This run uses the IHP SG13G2 PDK with a modified .lib file. The gates' delay, capacitance and power values were changed, so the results differ from those of the original IHP SG13G2. The other PDK files (.lef, .gds, wire RC) are unchanged.

--- src/rtl/mdu_iter.sv ---
// Iterative multiply/divide unit holding the architectural HI/LO registers.
// MULT/MULTU use a shift-add loop and DIV/DIVU use a restoring loop, one step
// per cycle for WIDTH cycles. Both run on operand magnitudes, and one final
// cycle applies the sign correction. MTHI/MTLO write HI/LO directly while idle.
//
// Ports
//   clk    rising-edge clock
//   rst    synchronous active-high reset; aborts any op in flight
//   start  request, sampled only while busy=0
//   op     000 MULT, 001 MULTU, 010 DIV, 011 DIVU, 100 MTHI, 101 MTLO, 11x no-op
//   a, b   rs / rt operands
//   busy   high while an arithmetic op is in flight
//   done   one-cycle pulse when hi/lo first show a new arithmetic result
//   hi, lo HI / LO registers
module mdu_iter #(
  parameter int unsigned WIDTH = 32
) (
  input  logic             clk,
  input  logic             rst,
  input  logic             start,
  input  logic [2:0]       op,
  input  logic [WIDTH-1:0] a,
  input  logic [WIDTH-1:0] b,
  output logic             busy,
  output logic             done,
  output logic [WIDTH-1:0] hi,
  output logic [WIDTH-1:0] lo
);

  localparam int unsigned CW = $clog2(WIDTH + 1);
  localparam int unsigned AW = 2 * WIDTH;

  typedef enum logic [1:0] {IDLE, CALC, FIX} state_t;

  state_t           state_q, state_d;
  logic [CW-1:0]    cnt_q, cnt_d;
  logic             is_div_q, is_div_d;
  logic             is_sgn_q, is_sgn_d;
  logic             sa_q, sa_d;
  logic             sb_q, sb_d;
  logic [AW-1:0]    acc_q, acc_d;     // mul: {partial, multiplier}; div: {remainder, dividend/quotient}
  logic [WIDTH:0]   opnd_q, opnd_d;   // multiplicand or divisor magnitude
  logic [WIDTH-1:0] a_hold_q, a_hold_d;
  logic             busy_d, done_d;
  logic [WIDTH-1:0] hi_d, lo_d;

  // Two's-complement magnitude in WIDTH+1 bits so the most negative value is exact.
  function automatic logic [WIDTH:0] mag(input logic [WIDTH-1:0] x, input logic neg);
    mag = neg ? ((WIDTH + 1)'(0) - {x[WIDTH-1], x}) : {1'b0, x};
  endfunction

  logic             sgn_op;
  logic             a_neg, b_neg;
  logic [WIDTH:0]   a_mag, b_mag;

  assign sgn_op = ~op[0];
  assign a_neg  = sgn_op & a[WIDTH-1];
  assign b_neg  = sgn_op & b[WIDTH-1];
  assign a_mag  = mag(a, a_neg);
  assign b_mag  = mag(b, b_neg);

  // One shift-add step: conditionally add the multiplicand to the upper half, then shift right.
  logic [WIDTH:0]   mul_sum;
  logic [AW-1:0]    mul_step;
  assign mul_sum  = {1'b0, acc_q[AW-1:WIDTH]} + (acc_q[0] ? opnd_q : '0);
  assign mul_step = {mul_sum, acc_q[WIDTH-1:1]};

  // One restoring-division step: shift left, trial-subtract, keep on non-negative.
  logic [WIDTH:0]   rem_sh;
  logic [WIDTH-1:0] dvd_sh;
  logic [WIDTH+1:0] div_diff;
  logic             div_ok;
  logic [AW-1:0]    div_step;
  assign rem_sh   = acc_q[AW-1:WIDTH-1];
  assign dvd_sh   = {acc_q[WIDTH-2:0], 1'b0};
  assign div_diff = {1'b0, rem_sh} - {1'b0, opnd_q};
  assign div_ok   = ~div_diff[WIDTH+1];
  assign div_step = div_ok ? {div_diff[WIDTH-1:0], dvd_sh[WIDTH-1:1], 1'b1}
                           : {rem_sh[WIDTH-1:0], dvd_sh};

  // Sign correction applied in the FIX cycle.
  logic             neg_res;
  logic [AW-1:0]    prod_fix;
  logic [WIDTH-1:0] quo_fix, rem_fix;
  assign neg_res  = is_sgn_q & (sa_q ^ sb_q);
  assign prod_fix = neg_res ? -acc_q : acc_q;
  assign quo_fix  = neg_res ? -acc_q[WIDTH-1:0] : acc_q[WIDTH-1:0];
  assign rem_fix  = (is_sgn_q & sa_q) ? -acc_q[AW-1:WIDTH] : acc_q[AW-1:WIDTH];

  // Carry-out bit of the trial subtraction below the sign is never needed.
  logic unused_bits;
  assign unused_bits = &{1'b0, div_diff[WIDTH]};

  // Next-state and next-register logic.
  always_comb begin
    state_d  = state_q;
    cnt_d    = cnt_q;
    is_div_d = is_div_q;
    is_sgn_d = is_sgn_q;
    sa_d     = sa_q;
    sb_d     = sb_q;
    acc_d    = acc_q;
    opnd_d   = opnd_q;
    a_hold_d = a_hold_q;
    busy_d   = busy;
    done_d   = 1'b0;
    hi_d     = hi;
    lo_d     = lo;

    case (state_q)
      IDLE: begin
        if (start) begin
          if (!op[2]) begin
            state_d  = CALC;
            busy_d   = 1'b1;
            cnt_d    = CW'(WIDTH);
            is_div_d = op[1];
            is_sgn_d = sgn_op;
            sa_d     = a_neg;
            sb_d     = b_neg;
            a_hold_d = a;
            if (op[1]) begin
              acc_d  = {{WIDTH{1'b0}}, a_mag[WIDTH-1:0]};
              opnd_d = b_mag;
            end else begin
              acc_d  = {{WIDTH{1'b0}}, b_mag[WIDTH-1:0]};
              opnd_d = a_mag;
            end
          end else if (!op[1]) begin
            if (op[0]) lo_d = a;
            else       hi_d = a;
          end
        end
      end

      CALC: begin
        acc_d = is_div_q ? div_step : mul_step;
        cnt_d = cnt_q - CW'(1);
        if (cnt_q == CW'(1)) state_d = FIX;
      end

      FIX: begin
        state_d = IDLE;
        busy_d  = 1'b0;
        done_d  = 1'b1;
        if (!is_div_q) begin
          hi_d = prod_fix[AW-1:WIDTH];
          lo_d = prod_fix[WIDTH-1:0];
        end else if (opnd_q == '0) begin
          // Divide by zero: all-ones quotient, dividend passed through untouched.
          hi_d = a_hold_q;
          lo_d = '1;
        end else begin
          hi_d = rem_fix;
          lo_d = quo_fix;
        end
      end

      default: state_d = IDLE;
    endcase
  end

  // State and datapath registers.
  always_ff @(posedge clk) begin
    if (rst) begin
      state_q  <= IDLE;
      cnt_q    <= '0;
      is_div_q <= 1'b0;
      is_sgn_q <= 1'b0;
      sa_q     <= 1'b0;
      sb_q     <= 1'b0;
      acc_q    <= '0;
      opnd_q   <= '0;
      a_hold_q <= '0;
      busy     <= 1'b0;
      done     <= 1'b0;
      hi       <= '0;
      lo       <= '0;
    end else begin
      state_q  <= state_d;
      cnt_q    <= cnt_d;
      is_div_q <= is_div_d;
      is_sgn_q <= is_sgn_d;
      sa_q     <= sa_d;
      sb_q     <= sb_d;
      acc_q    <= acc_d;
      opnd_q   <= opnd_d;
      a_hold_q <= a_hold_d;
      busy     <= busy_d;
      done     <= done_d;
      hi       <= hi_d;
      lo       <= lo_d;
    end
  end

endmodule

--- config.mk ---
export PLATFORM = ihp-sg13g2
export DESIGN_NAME = mdu_iter
export DESIGN_NICKNAME = d
export VERILOG_FILES = /design/src/rtl/mdu_iter.sv
export SDC_FILE = /design/constraint.sdc
export NUM_CORES = 1
export LEC_CHECK = 0
export ABC_AREA = 1
export BUFFER_PORTS_ARGS = -buffer_cell sg13g2_buf_2
export CAP_MARGIN = 20
export CORE_ASPECT_RATIO = 1.2
export CORE_MARGIN = 30
export CORE_UTILIZATION = 50
export CTS_BUF_LIST = sg13g2_buf_2
export CTS_CLUSTER_DIAMETER = 30
export CTS_CLUSTER_SIZE = 5
export DETAILED_ROUTE_END_ITERATION = 12
export GPL_TIMING_DRIVEN = 1
export LIB_FILES = /design/modified/sg13g2_stdcell_typ_1p20V_25C.lib
export PLACE_DENSITY = 0.69
export SETUP_SLACK_MARGIN = 0.05
export SYNTH_ARGS = -nofsm -noshare
export SYNTH_HDL_FRONTEND = slang
export SYNTH_SLANG_ARGS = --single-unit
--- constraint.sdc ---
create_clock -name clk -period 4.9 [get_ports clk]
set_clock_uncertainty 0.15 [all_clocks]
set_input_delay 0 -clock clk [delete_from_list [all_inputs] [get_ports clk]]
set_output_delay 0 -clock clk [all_outputs]
set_load 0.01 [all_outputs]
--- ihp-sg13g2_excerpts/config.mk ---
# Excerpt of ihp-sg13g2/config.mk
# The design's config.mk overrides what is set with ?=.
export DONT_USE_CELLS += \
sg13g2_lgcp_1 \
sg13g2_sighold \
sg13g2_slgcp_1 \
sg13g2_dfrbp_2
export IO_PLACER_V ?= Metal2
export IO_PLACER_H ?= Metal3
export MIN_ROUTING_LAYER    ?= Metal2
export MAX_ROUTING_LAYER    ?= Metal5
--- ihp-sg13g2_excerpts/tech.lef ---
# Excerpt of ihp-sg13g2/lef/sg13g2_tech.lef
LAYER Metal1
  TYPE ROUTING ;
  DIRECTION HORIZONTAL ;
  PITCH 0.42 ;
  WIDTH 0.16 ;
END Metal1
LAYER Metal2
  TYPE ROUTING ;
  DIRECTION VERTICAL ;
  PITCH 0.48 ;
  WIDTH 0.20 ;
END Metal2
LAYER Metal3
  TYPE ROUTING ;
  DIRECTION HORIZONTAL ;
  PITCH 0.42 ;
  WIDTH 0.20 ;
END Metal3
LAYER Metal4
  TYPE ROUTING ;
  DIRECTION VERTICAL ;
  PITCH 0.48 ;
  WIDTH 0.20 ;
END Metal4
LAYER Metal5
  TYPE ROUTING ;
  DIRECTION HORIZONTAL ;
  PITCH 0.42 ;
  WIDTH 0.20 ;
END Metal5
# Excerpt of ihp-sg13g2/lef/sg13g2_stdcell.lef
SITE CoreSite
  CLASS CORE ;
  SIZE 0.48 BY 3.78 ;
END CoreSite
--- ihp-sg13g2_excerpts/setRC.tcl ---
# Excerpt of ihp-sg13g2/setRC.tcl
# kohm/um and pF/um, for estimates until the routed wires are extracted.
set_layer_rc -layer Metal2 -resistance 2.53519E-03 -capacitance 1.69121E-04
set_layer_rc -layer Metal3 -resistance 1.54329E-03 -capacitance 1.82832E-04
set_layer_rc -layer Metal4 -resistance 6.31424E-04 -capacitance 1.66454E-04
set_layer_rc -layer Metal5 -resistance 6.84051E-04 -capacitance 8.57431E-05
set_wire_rc -signal -resistance 2.07259E-03 -capacitance 1.73072E-04
set_wire_rc -clock -resistance 2.48603E-03 -capacitance 1.44812E-04
--- ihp-sg13g2_excerpts/modified/cells.lib ---
/* modified .lib (not the original values) */
/* Excerpt of the modified library that the flow read. It holds, for a selection of cell families,
   the type with the most total area after synthesis. Some cells of the worst setup path after
   synthesis are included. Delay tables are given for some arcs of that path, cut to the rows and
   columns near its slews and loads. The other tables are samples, cut to their first index points.
   Other cells, attributes and tables are omitted. */
/* /design/modified/sg13g2_stdcell_typ_1p20V_25C.lib (modified) */
library (sg13g2_stdcell_typ_1p20V_25C) {
  delay_model : table_lookup;
  capacitive_load_unit (1,pf);
  leakage_power_unit : "1pW";
  time_unit : "1ns";
  voltage_unit : "1V";
  nom_voltage : 1.2;
  power_lut_template (POWER_7x7ds1) {
    variable_1 : input_transition_time;
    variable_2 : total_output_net_capacitance;
  }
  lu_table_template (TIMING_DELAY_7x7ds1) {
    variable_1 : input_net_transition;
    variable_2 : total_output_net_capacitance;
  }
  power_lut_template (passive_POWER_7x1ds1) {
    variable_1 : input_transition_time;
  }
  cell (sg13g2_a21oi_1) {
    area : 9.072;
    cell_leakage_power : 122.49;
    pin (Y) {
      direction : "output";
      function : "!((A1*A2)+B1)";
      timing () {
        related_pin : "A1";
        timing_sense : negative_unate;
        timing_type : combinational;
        cell_fall (TIMING_DELAY_7x7ds1) {
          index_1 ("0.0186, 0.0966, 0.174");
          index_2 ("0.001, 0.0234");
          values ( \
            "0.0398821, 0.13562", \
            "0.0693189, 0.17805", \
            "0.087735, 0.215368" \
          );
        }
      }
    }
    pin (A1) {
      direction : "input";
      capacitance : 0.0022303;
    }
    pin (A2) {
      direction : "input";
      capacitance : 0.00225662;
    }
    pin (B1) {
      direction : "input";
      capacitance : 0.00212993;
    }
  }
  cell (sg13g2_and2_1) {
    area : 9.072;
    cell_leakage_power : 154.123;
    pin (X) {
      direction : "output";
      function : "(A*B)";
      timing () {
        related_pin : "A";
        timing_sense : positive_unate;
        timing_type : combinational;
        cell_rise (TIMING_DELAY_7x7ds1) {
          index_1 ("0.0186, 0.0966, 0.174");
          index_2 ("0.001, 0.0234, 0.039");
          values ( \
            "0.052375, 0.106715, 0.14124", \
            "0.0778049, 0.132914, 0.167379", \
            "0.0944927, 0.150254, 0.184898" \
          );
        }
      }
    }
    pin (A) {
      direction : "input";
      capacitance : 0.00221203;
    }
    pin (B) {
      direction : "input";
      capacitance : 0.00220642;
    }
  }
  cell (sg13g2_buf_1) {
    area : 7.2576;
    cell_leakage_power : 127.968;
    pin (X) {
      direction : "output";
      function : "A";
    }
    pin (A) {
      direction : "input";
      capacitance : 0.00219549;
    }
  }
  cell (sg13g2_buf_4) {
    area : 14.5152;
    pin (X) {
      direction : "output";
      function : "A";
      timing () {
        related_pin : "A";
        timing_sense : positive_unate;
        timing_type : combinational;
        cell_fall (TIMING_DELAY_7x7ds1) {
          index_1 ("0.0186, 0.0966");
          index_2 ("0.001, 0.0936");
          values ( \
            "0.0493312, 0.10005", \
            "0.0788776, 0.130393" \
          );
        }
      }
    }
    pin (A) {
      direction : "input";
      capacitance : 0.00359109;
    }
  }
  cell (sg13g2_dfrbpq_1) {
    area : 48.9888;
    cell_leakage_power : 331.835;
    pin (Q) {
      direction : "output";
      function : "IQ";
      timing () {
        related_pin : "CLK";
        timing_sense : non_unate;
        timing_type : rising_edge;
        cell_fall (TIMING_DELAY_7x7ds1) {
          index_1 ("0.0186, 0.0966");
          index_2 ("0.001, 0.0234");
          values ( \
            "0.149656, 0.202844", \
            "0.186137, 0.239447" \
          );
        }
      }
    }
    pin (CLK) {
      direction : "input";
      capacitance : 0.00279738;
      internal_power () {
        rise_power (passive_POWER_7x1ds1) {
          index_1 ("0.0186, 0.0966, 0.174");
          values ( \
            "0.00850604, 0.00820859, 0.00822891" \
          );
        }
      }
    }
    pin (D) {
      direction : "input";
      capacitance : 0.00143382;
    }
    pin (RESET_B) {
      direction : "input";
      capacitance : 0.00513753;
    }
    ff (IQ,IQN) {
      clear : "RESET_B'";
      clocked_on : "CLK";
      next_state : "D";
    }
  }
  cell (sg13g2_inv_1) {
    area : 5.4432;
    cell_leakage_power : 51.0326;
    pin (Y) {
      direction : "output";
      function : "!(A)";
    }
    pin (A) {
      direction : "input";
      capacitance : 0.00217926;
    }
  }
  cell (sg13g2_inv_8) {
    area : 18.144;
    pin (Y) {
      direction : "output";
      function : "!(A)";
      timing () {
        related_pin : "A";
        timing_sense : negative_unate;
        timing_type : combinational;
        cell_rise (TIMING_DELAY_7x7ds1) {
          index_1 ("0.0186, 0.0966");
          index_2 ("0.001, 0.1872, 0.312");
          values ( \
            "0.0160051, 0.0829353, 0.125518", \
            "0.0294486, 0.124475, 0.16878" \
          );
        }
      }
    }
    pin (A) {
      direction : "input";
      capacitance : 0.0170625;
    }
  }
  cell (sg13g2_nand2_1) {
    area : 7.2576;
    cell_leakage_power : 56.8719;
    pin (Y) {
      direction : "output";
      function : "!(A*B)";
      internal_power () {
        related_pin : "B";
        rise_power (POWER_7x7ds1) {
          index_1 ("0.0186, 0.0966, 0.174");
          index_2 ("0.001, 0.0234");
          values ( \
            "0.00163043, 0.00175375", \
            "0.00150292, 0.00163996", \
            "0.00160016, 0.00158842" \
          );
        }
      }
    }
    pin (A) {
      direction : "input";
      capacitance : 0.00236646;
    }
    pin (B) {
      direction : "input";
      capacitance : 0.00244206;
    }
  }
  cell (sg13g2_nand3_1) {
    area : 9.072;
    pin (Y) {
      direction : "output";
      function : "!(A*B*C)";
      timing () {
        related_pin : "A";
        timing_sense : negative_unate;
        timing_type : combinational;
        cell_fall (TIMING_DELAY_7x7ds1) {
          index_1 ("0.0186, 0.0966");
          index_2 ("0.001, 0.0234");
          values ( \
            "0.0316293, 0.129775", \
            "0.0499828, 0.156298" \
          );
        }
      }
    }
    pin (A) {
      direction : "input";
      capacitance : 0.00236141;
    }
    pin (B) {
      direction : "input";
      capacitance : 0.00246778;
    }
    pin (C) {
      direction : "input";
      capacitance : 0.00244292;
    }
  }
  cell (sg13g2_nor2_1) {
    area : 7.2576;
    cell_leakage_power : 67.9973;
    pin (Y) {
      direction : "output";
      function : "!(A+B)";
    }
    pin (A) {
      direction : "input";
      capacitance : 0.00258458;
    }
    pin (B) {
      direction : "input";
      capacitance : 0.0024812;
    }
  }
  cell (sg13g2_nor2_2) {
    area : 10.8864;
    pin (Y) {
      direction : "output";
      function : "!(A+B)";
      timing () {
        related_pin : "B";
        timing_sense : negative_unate;
        timing_type : combinational;
        cell_rise (TIMING_DELAY_7x7ds1) {
          index_1 ("0.0186, 0.0966");
          index_2 ("0.001, 0.0234");
          values ( \
            "0.0242275, 0.0774674", \
            "0.0402362, 0.103929" \
          );
        }
      }
    }
    pin (A) {
      direction : "input";
      capacitance : 0.00493282;
    }
    pin (B) {
      direction : "input";
      capacitance : 0.00476367;
    }
  }
  cell (sg13g2_o21ai_1) {
    area : 9.072;
    cell_leakage_power : 119.042;
    pin (Y) {
      direction : "output";
      function : "!((A1+A2)*B1)";
      timing () {
        related_pin : "A2";
        timing_sense : negative_unate;
        timing_type : combinational;
        cell_rise (TIMING_DELAY_7x7ds1) {
          index_1 ("0.0186, 0.0966");
          index_2 ("0.001, 0.0234");
          values ( \
            "0.0625777, 0.231509", \
            "0.0940502, 0.269631" \
          );
        }
      }
      internal_power () {
        related_pin : "B1";
        rise_power (POWER_7x7ds1) {
          index_1 ("0.0186, 0.0966");
          index_2 ("0.001, 0.0234, 0.039");
          values ( \
            "0.00150174, 0.00195714, 0.00195038", \
            "0.00136574, 0.00174785, 0.0017824" \
          );
        }
      }
    }
    pin (A1) {
      direction : "input";
      capacitance : 0.00316926;
    }
    pin (A2) {
      direction : "input";
      capacitance : 0.00314016;
    }
    pin (B1) {
      direction : "input";
      capacitance : 0.00301705;
    }
  }
  cell (sg13g2_or2_1) {
    area : 9.072;
    cell_leakage_power : 86.1713;
    pin (X) {
      direction : "output";
      function : "(A+B)";
      timing () {
        related_pin : "A";
        timing_sense : positive_unate;
        timing_type : combinational;
        cell_rise (TIMING_DELAY_7x7ds1) {
          index_1 ("0.0186, 0.0966, 0.174");
          index_2 ("0.001, 0.0234");
          values ( \
            "0.0417114, 0.0905323", \
            "0.0692125, 0.118421", \
            "0.0869478, 0.136799" \
          );
        }
      }
    }
    pin (A) {
      direction : "input";
      capacitance : 0.00209844;
    }
    pin (B) {
      direction : "input";
      capacitance : 0.00195255;
    }
  }
  cell (sg13g2_tiehi) {
    area : 7.2576;
    cell_leakage_power : 48.1949;
    pin (L_HI) {
      direction : "output";
      function : "1";
    }
  }
  cell (sg13g2_xnor2_1) {
    area : 14.5152;
    cell_leakage_power : 210.348;
    pin (Y) {
      direction : "output";
      function : "!(A^B)";
      timing () {
        related_pin : "A";
        timing_sense : non_unate;
        timing_type : combinational;
        cell_rise (TIMING_DELAY_7x7ds1) {
          index_1 ("0.0186, 0.0966, 0.174");
          index_2 ("0.001, 0.0234, 0.039");
          values ( \
            "0.0522203, 0.178958, 0.265293", \
            "0.0786603, 0.20984, 0.296524", \
            "0.0950853, 0.236512, 0.323945" \
          );
        }
      }
    }
    pin (A) {
      direction : "input";
      capacitance : 0.00382282;
    }
    pin (B) {
      direction : "input";
      capacitance : 0.00346005;
    }
  }
}
Results with the modified .lib:
# Yosys cells after proc, flatten, opt, wreduce, memory -nomap -nowiden
# Cells that the tools add are included.
# word_totals
mem_bits_ro	0
latchBits	0
ram_bits	0
regBits	207
output_inout_bits	66
memories	0
word_cells	86
in_bits	70
# op_classes
eq_ne	10
div	0
shifts	0
n_addsub	8
n_lt_le_gt_ge	0
mul	0
muxes	38
bitwise_logic	7
reduce_logical	10
# op_table
op	n
$mux 32	15
$mux 64	5
$mux 33	4
$pmux 32 s2	2
$pmux 64 s2	1
$sub 1x32->33 const A	2
$neg 32->32	2
$neg 64->64	1
$sub 33x33->34	1
$add 32x33->33	1
$logic_not 33->1	1
$ne 2x2->1 const B	7
$mux 6	2
$pmux 6 s2	1
$reduce_and 3->1	4
$reduce_and 5->1	2
$eq 6x1->1 const B	1
$mux 2	3
$sub 6x1->6 const B	1
$and 1x1->1	4
$pmux 2 s2	1
$reduce_bool 2->1	2
$mux 1	3
$eq 2x1->1 const B	1
other kinds (5)	6

# Longest topological paths before layout
# logic_depth
depth_word	7
mapped_depth	43
mapped_depth_nobuf	40

# Worst setup path after synthesis
# OpenSTA, ideal clock, no wires.
# synth_timing
path_kind	reg-to-reg
startpoint	register acc_q[0]
endpoint	register hi[19]
required_ns	4.638
stages_incl_launch_ff	40
synth_period_minus_slack_ns	2.297
arrival_ns	2.035
slack_ns	2.603
setup_time_ns	0.112
cell_sequence	dfrbpq_1 > buf_16 > inv_8 > buf_16 > nand4_1 > nor2_2 > nand2_2 > nor2_2 > nand3_1 > nor2_2 > nand2_2 > nor2_2 > nand2_2 > nor2_2 > nand2_2 > nor2_2 > nand2_2 > nor2_2 > [4 not listed] > nor2b_2 > nand2_2 > nor2_2 > nand2_2 > nor2_2 > inv_2 > nor3_2 > nand2_2 > buf_4 > nor2_2 > nand3_1 > buf_4 > o21ai_1 > a21oi_1 > o21ai_1 > o21ai_1 > nand2_1 > nand2_2
# synth_via
elab_chain_cells	4
# synth_lines
element	line_no	rtl
start, declared	41	logic [AW-1:0] acc_q, acc_d;
start signal, assigned	172	acc_q <= '0;
start signal, assigned	186	acc_q <= acc_d;
$neg 64->64	86	assign prod_fix = neg_res ? -acc_q : acc_q;
$mux 64	86	
$mux 32	146	if (!is_div_q) begin
$pmux 32 s2	110	case (state_q)
end signal, assigned	191	hi <= hi_d;
end, declared	26	output logic [WIDTH-1:0] hi,
# Every way passes these cells.
# A chain may end at the register's enable or synchronous reset.

# Worst setup path in the final report
# layout_timing
startpoint	input port a[0]
endpoint	register opnd_q[31]
# layout_via
elab_chain_cells	3
# layout_lines
element	line_no	rtl
start, declared	22	input logic [WIDTH-1:0] a,
$sub 1x32->33	49	mag = neg ? ((WIDTH + 1)'(0) - {x[WIDTH-1], x}) : {1'b0, x};
$mux 33	49	
$mux 33	122	if (op[1]) begin
end signal, assigned	187	opnd_q <= opnd_d;
end, declared	42	logic [WIDTH:0] opnd_q, opnd_d;
# Every way passes these cells.

# The excerpt's cells in the synthesized netlist
# synth_cells_by_type
cell	n	total_area_um2
dfrbpq_1	206	10091.7
nand2_1	482	3498.2
o21ai_1	320	2903.0
nor2_1	251	1821.7
a21oi_1	200	1814.4
inv_1	290	1578.5
xnor2_1	107	1553.1
nand3_1	159	1442.4
buf_1	197	1429.7
nor2_2	20	217.7
and2_1	18	163.3
buf_4	8	116.1
inv_8	2	36.3
or2_1	2	18.1
tiehi	1	7.3
other types (19)	453	5022.6
total	2716	31714.2

# Slew, load and delay along the worst setup path after synthesis
# OpenSTA, ideal clock, no wires.
# synth_path_start
path_kind	reg-to-reg
launch_clock_arrival_ns	0.0000
# synth_arcs
cell	pins	edge_in_out	input_transition_ns	load_pF	arc_delay_ns	t_out_ns
dfrbpq_1	CLK to Q	rise to fall	0.0000	0.0163	0.1772	0.1772
buf_16	A to X	fall to fall	0.0565	0.0330	0.0686	0.2458
inv_8	A to Y	fall to rise	0.0185	0.0168	0.0217	0.2675
buf_16	A to X	rise to rise	0.0161	0.0280	0.0475	0.3150
nand4_1	A to Y	rise to fall	0.0165	0.0070	0.0750	0.3900
nor2_2	B to Y	fall to rise	0.0823	0.0065	0.0525	0.4425
nand2_2	A to Y	rise to fall	0.0437	0.0070	0.0349	0.4775
nor2_2	B to Y	fall to rise	0.0272	0.0097	0.0472	0.5246
nand3_1	A to Y	rise to fall	0.0468	0.0070	0.0652	0.5898
nor2_2	B to Y	fall to rise	0.0613	0.0072	0.0493	0.6392
nand2_2	A to Y	rise to fall	0.0428	0.0070	0.0347	0.6739
nor2_2	B to Y	fall to rise	0.0270	0.0097	0.0472	0.7210
[16 not listed]	-	-	-	-	-	-
nor3_2	C to Y	fall to rise	0.0190	0.0097	0.0670	1.4613
nand2_2	A to Y	rise to fall	0.0773	0.0034	0.0358	1.4971
buf_4	A to X	fall to fall	0.0246	0.0206	0.0624	1.5595
nor2_2	B to Y	fall to rise	0.0244	0.0049	0.0349	1.5944
nand3_1	A to Y	rise to fall	0.0316	0.0034	0.0455	1.6399
buf_4	A to X	fall to fall	0.0459	0.0083	0.0637	1.7036
o21ai_1	A2 to Y	fall to rise	0.0179	0.0055	0.0964	1.8000
a21oi_1	A1 to Y	rise to fall	0.0996	0.0029	0.0795	1.8794
o21ai_1	B1 to Y	fall to rise	0.0524	0.0031	0.0477	1.9272
o21ai_1	B1 to Y	rise to fall	0.0786	0.0023	0.0567	1.9839
nand2_1	A to Y	fall to rise	0.0404	0.0047	0.0288	2.0128
nand2_2	A to Y	rise to fall	0.0259	0.0014	0.0221	2.0349
# synth_capture
arrival_ns	2.0349
required_ns	4.6380
slack_ns	2.6031

Results with the modified .lib:
==> flow_summary.json <==
{
  "max_slew.worst_pin.slew_ns": 0.386,
  "ios": 136,
  "final_core_util_pct": 59.2,
  "ctsLongestPathBuffers": 3,
  "dp_hpwl_um": 79300,
  "crit_type": "in -> reg",
  "final.period_utilization_pct": 67.7,
  "rrSetupSlack_ns": 2.01,
  "drv_fanout": 1,
  "relSlewSlack_pct": 84.6,
  "grt_pass1_vias": 19368,
  "maxCapViolations": 0,
  "root_buffer": "buf_2",
  "synthTopCellsByArea": "dfrbpq_1 (32%), nand2_1 (11%), o21ai_1 (9.2%)",
  "clk_pin_slew_worst_paths_ns": 0.05,
  "nNetsFinal": 3306,
  "crit_fanout": 5,
  "hold_violations": 0,
  "cts_sinks": 206,
  "powerDensity_mw_per_mm2": 100,
  "numPortBuffers": 135,
  "cts_buffers": 77,
  "area_delta_synth_final_pct": 16.6,
  "grt_remaining_overflow": 0,
  "slowest_stage": "dlygate4sd3_1",
  "busiest_layer": "Metal2",
  "worstPathRequired_ns": 5.03,
  "drive_above_1_share_pct": 9.20,
  "antenna_left": 0,
  "synth_warnings": 1,
  "postCtsResizedCells": 0,
  "avgViaCountPerCell": 6.30,
  "tns_ns": 0,
  "clk_latency_ns": 0.39,
  "synth.distinct_cells": 34,
  "ys_seq_area_share_pct": 31.8,
  "die_h_um": 336,
  "syn_area_sq_mm": 0.0317,
  "metal2Wirelength_um": 43300,
  "violations": "fanout limit",
  "end_kind": "flip-flop",
  "finalMaxSlewViolations": 0,
  "synth.most_common_cell": "nand2_1",
  "leakage_uw": 1.48,
  "wl_per_cell_um": 30.1,
  "period_minus_slack_ns": 3.32,
  "core_area_sq_mm": 0.0624,
  "setup_viol": 0,
  "worstSetupStartpointType": "primary input",
  "grt_pass1_wl_um": 144000,
  "htree_num_levels": 4,
  "place_area_sq_mm": 0.0338,
  "post-cts-setup-buffers": 0,
  "pwr-share-comb_pct": 23.9,
  "use_metal2_pct": 30.6,
  "holdBufCountCts": 133,
  "diodes": 0,
  "gr-usage-metal3_pct": 18.9,
  "die_area_sq_mm": 0.0974,
  "dr_wl_metal4_um": 14600,
  "metal3WireLength_um": 40100,
  "status": "finished, violations left",
  "drc": 0,
  "post-place-ws_ns": 2.10,
  "rsz0062_at_grt": "false",
  "fin_area_sq_mm": 0.0370,
  "drt-total-wl_um": 98300,
  "place_congestion": 0.549,
  "yosys.area.top_type": "dfrbpq_1",
  "hold_class": "in -> reg",
  "grt_max_degree": 17,
  "setup_ws_ns": 1.58,
  "path_common_cell": "nand2_1",
  "netlist_top_cells_count": "nand2_1 (482), o21ai_1 (320), inv_1 (290), nor2_1 (251), dfrbpq_1 (206)",
  "grt_usage_pct": 13.0,
  "p_switching_uw": 1110,
  "drt_iter0_drc": 1940,
  "p_int_uw": 2590,
  "metal4_usage_pct": 4.03,
  "max-vdd-ir-drop_mv": 2.98,
  "tapCellCount": 0,
  "power_frac_seq_pct": 51.1,
  "die_w_um": 290,
  "synthCells": 2716,
  "synth_seq_cells": 206,
  "start_util_pct": 50.8,
  "first_pass_iters": 6,
  "swShare_pct": 30.1,
  "cts_tree": "done",
  "netlist.area_leader.share_pct": 31.8,
  "synth_flop_cell": "dfrbpq_1",
  "p_clk_share_pct": 25.0,
  "num_rows": 72,
  "antenna_found_initial": 1,
  "avgSynthCellArea_sq_um": 11.7,
  "fmax_ghz": 0.301,
  "final_cell_count_no_fill": 3271,
  "worst_ep_arrival_time_ns": 3.45,
  "vias": 20609,
  "max_stage_delay_ns": 0.33,
  "dpl.cell_count": 3023
}
[logic make-up (layout without fill, tap and decap cells)]
kind of cell / Yosys count / in the layout / synth area share [%]
and+or+nand+nor: 1180 / 1180 / 30.1
AOI/OAI and AO/OA: 671 / 671 / 20.5
buffers and inverters: 537 / 887 / 12.1
DFF: 206 / 206 / 31.8
xor gates and xnor gates: 121 / 121 / 5.54
other: 1 / 206 / 0.0229
[state kept, by name (all words and copies together), names as in the netlist, 2 cells and up]
register  cells
hi           32
lo           32
acc_q        64
a_hold_q     32
state_q       2
opnd_q       32
cnt_q         6
[path summary, 6_finish.rpt]
kind,to,depth (start not counted),from
min reg2reg,busy,2,busy
max,opnd_q[31],35,a[0]
max reg2reg,hi[18],34,acc_q[0]
min,sa_q,5,op[0]
[placed cells by master, fill, tap and decap left out, drive strengths merged]
| cell | count |
|---|---|
| or2 | 2 |
| nand2 | 493 |
| o21ai | 320 |
| and2 | 18 |
| buf | 431 |
| nand3 | 159 |
| a21o | 53 |
| nor3 | 100 |
| a22oi | 88 |
| nor2 | 271 |
| nand2b | 60 |
| xor2 | 14 |
| dlygate4sd3 | 134 |
| nor2b | 34 |
| xnor2 | 107 |
| a21oi | 200 |
| and3 | 2 |
| dfrbpq | 206 |
| nor4 | 12 |
| nand3b | 10 |
| inv | 322 |
| nand4 | 19 |
| a221oi | 10 |
| tiehi | 206 |
[power by group through the flow]
stage | sequential (uW) | combinational, uW | clock, uW
after floorplan | 1870 | 556 | 0
after global placement | 1910 | 766 | 0
after detailed placement | 1910 | 774 | 0
after CTS | 1890 | 855 | 905
after global routing | 1900 | 972 | 997
final | 1890 | 886 | 925
[layout make-up]
class / instances / area [sq um]
flip-flops and latches: 206 / 10100
clock inverters: 13 / 105
repair buffers: 464 / 4830
inverters: 309 / 1750
fillers: 3609 / 25500
clock buffers: 101 / 916
multi-input cells: 1972 / 17800
tie cells: 206 / 1500
[through the flow]
stage,power [uW],hold WS [ns]
floorplan,2430,-0.0668
detailed placement,2690,0.00847
global placement,2680,0.00249
finish,3700,0.0299
CTS,3650,0.000958
global route,3870,0.00465
[per-layer routing]
metal   vias up  share of wire (%)
Metal2     9322                 44
Metal3     1375                 41
Metal1     9862                  -
Metal5        -               0.19
Metal4       50                 15
[worst max-delay path: cells and delay by family]
family / cells / cell delay [ns]
AND/OR/NAND/NOR: 27 / 1.75
AO/OA/AOI/OAI: 2 / 0.34
buffers and inverters: 6 / 1.36
No activity file was read; power rests on OpenSTA's default activity.
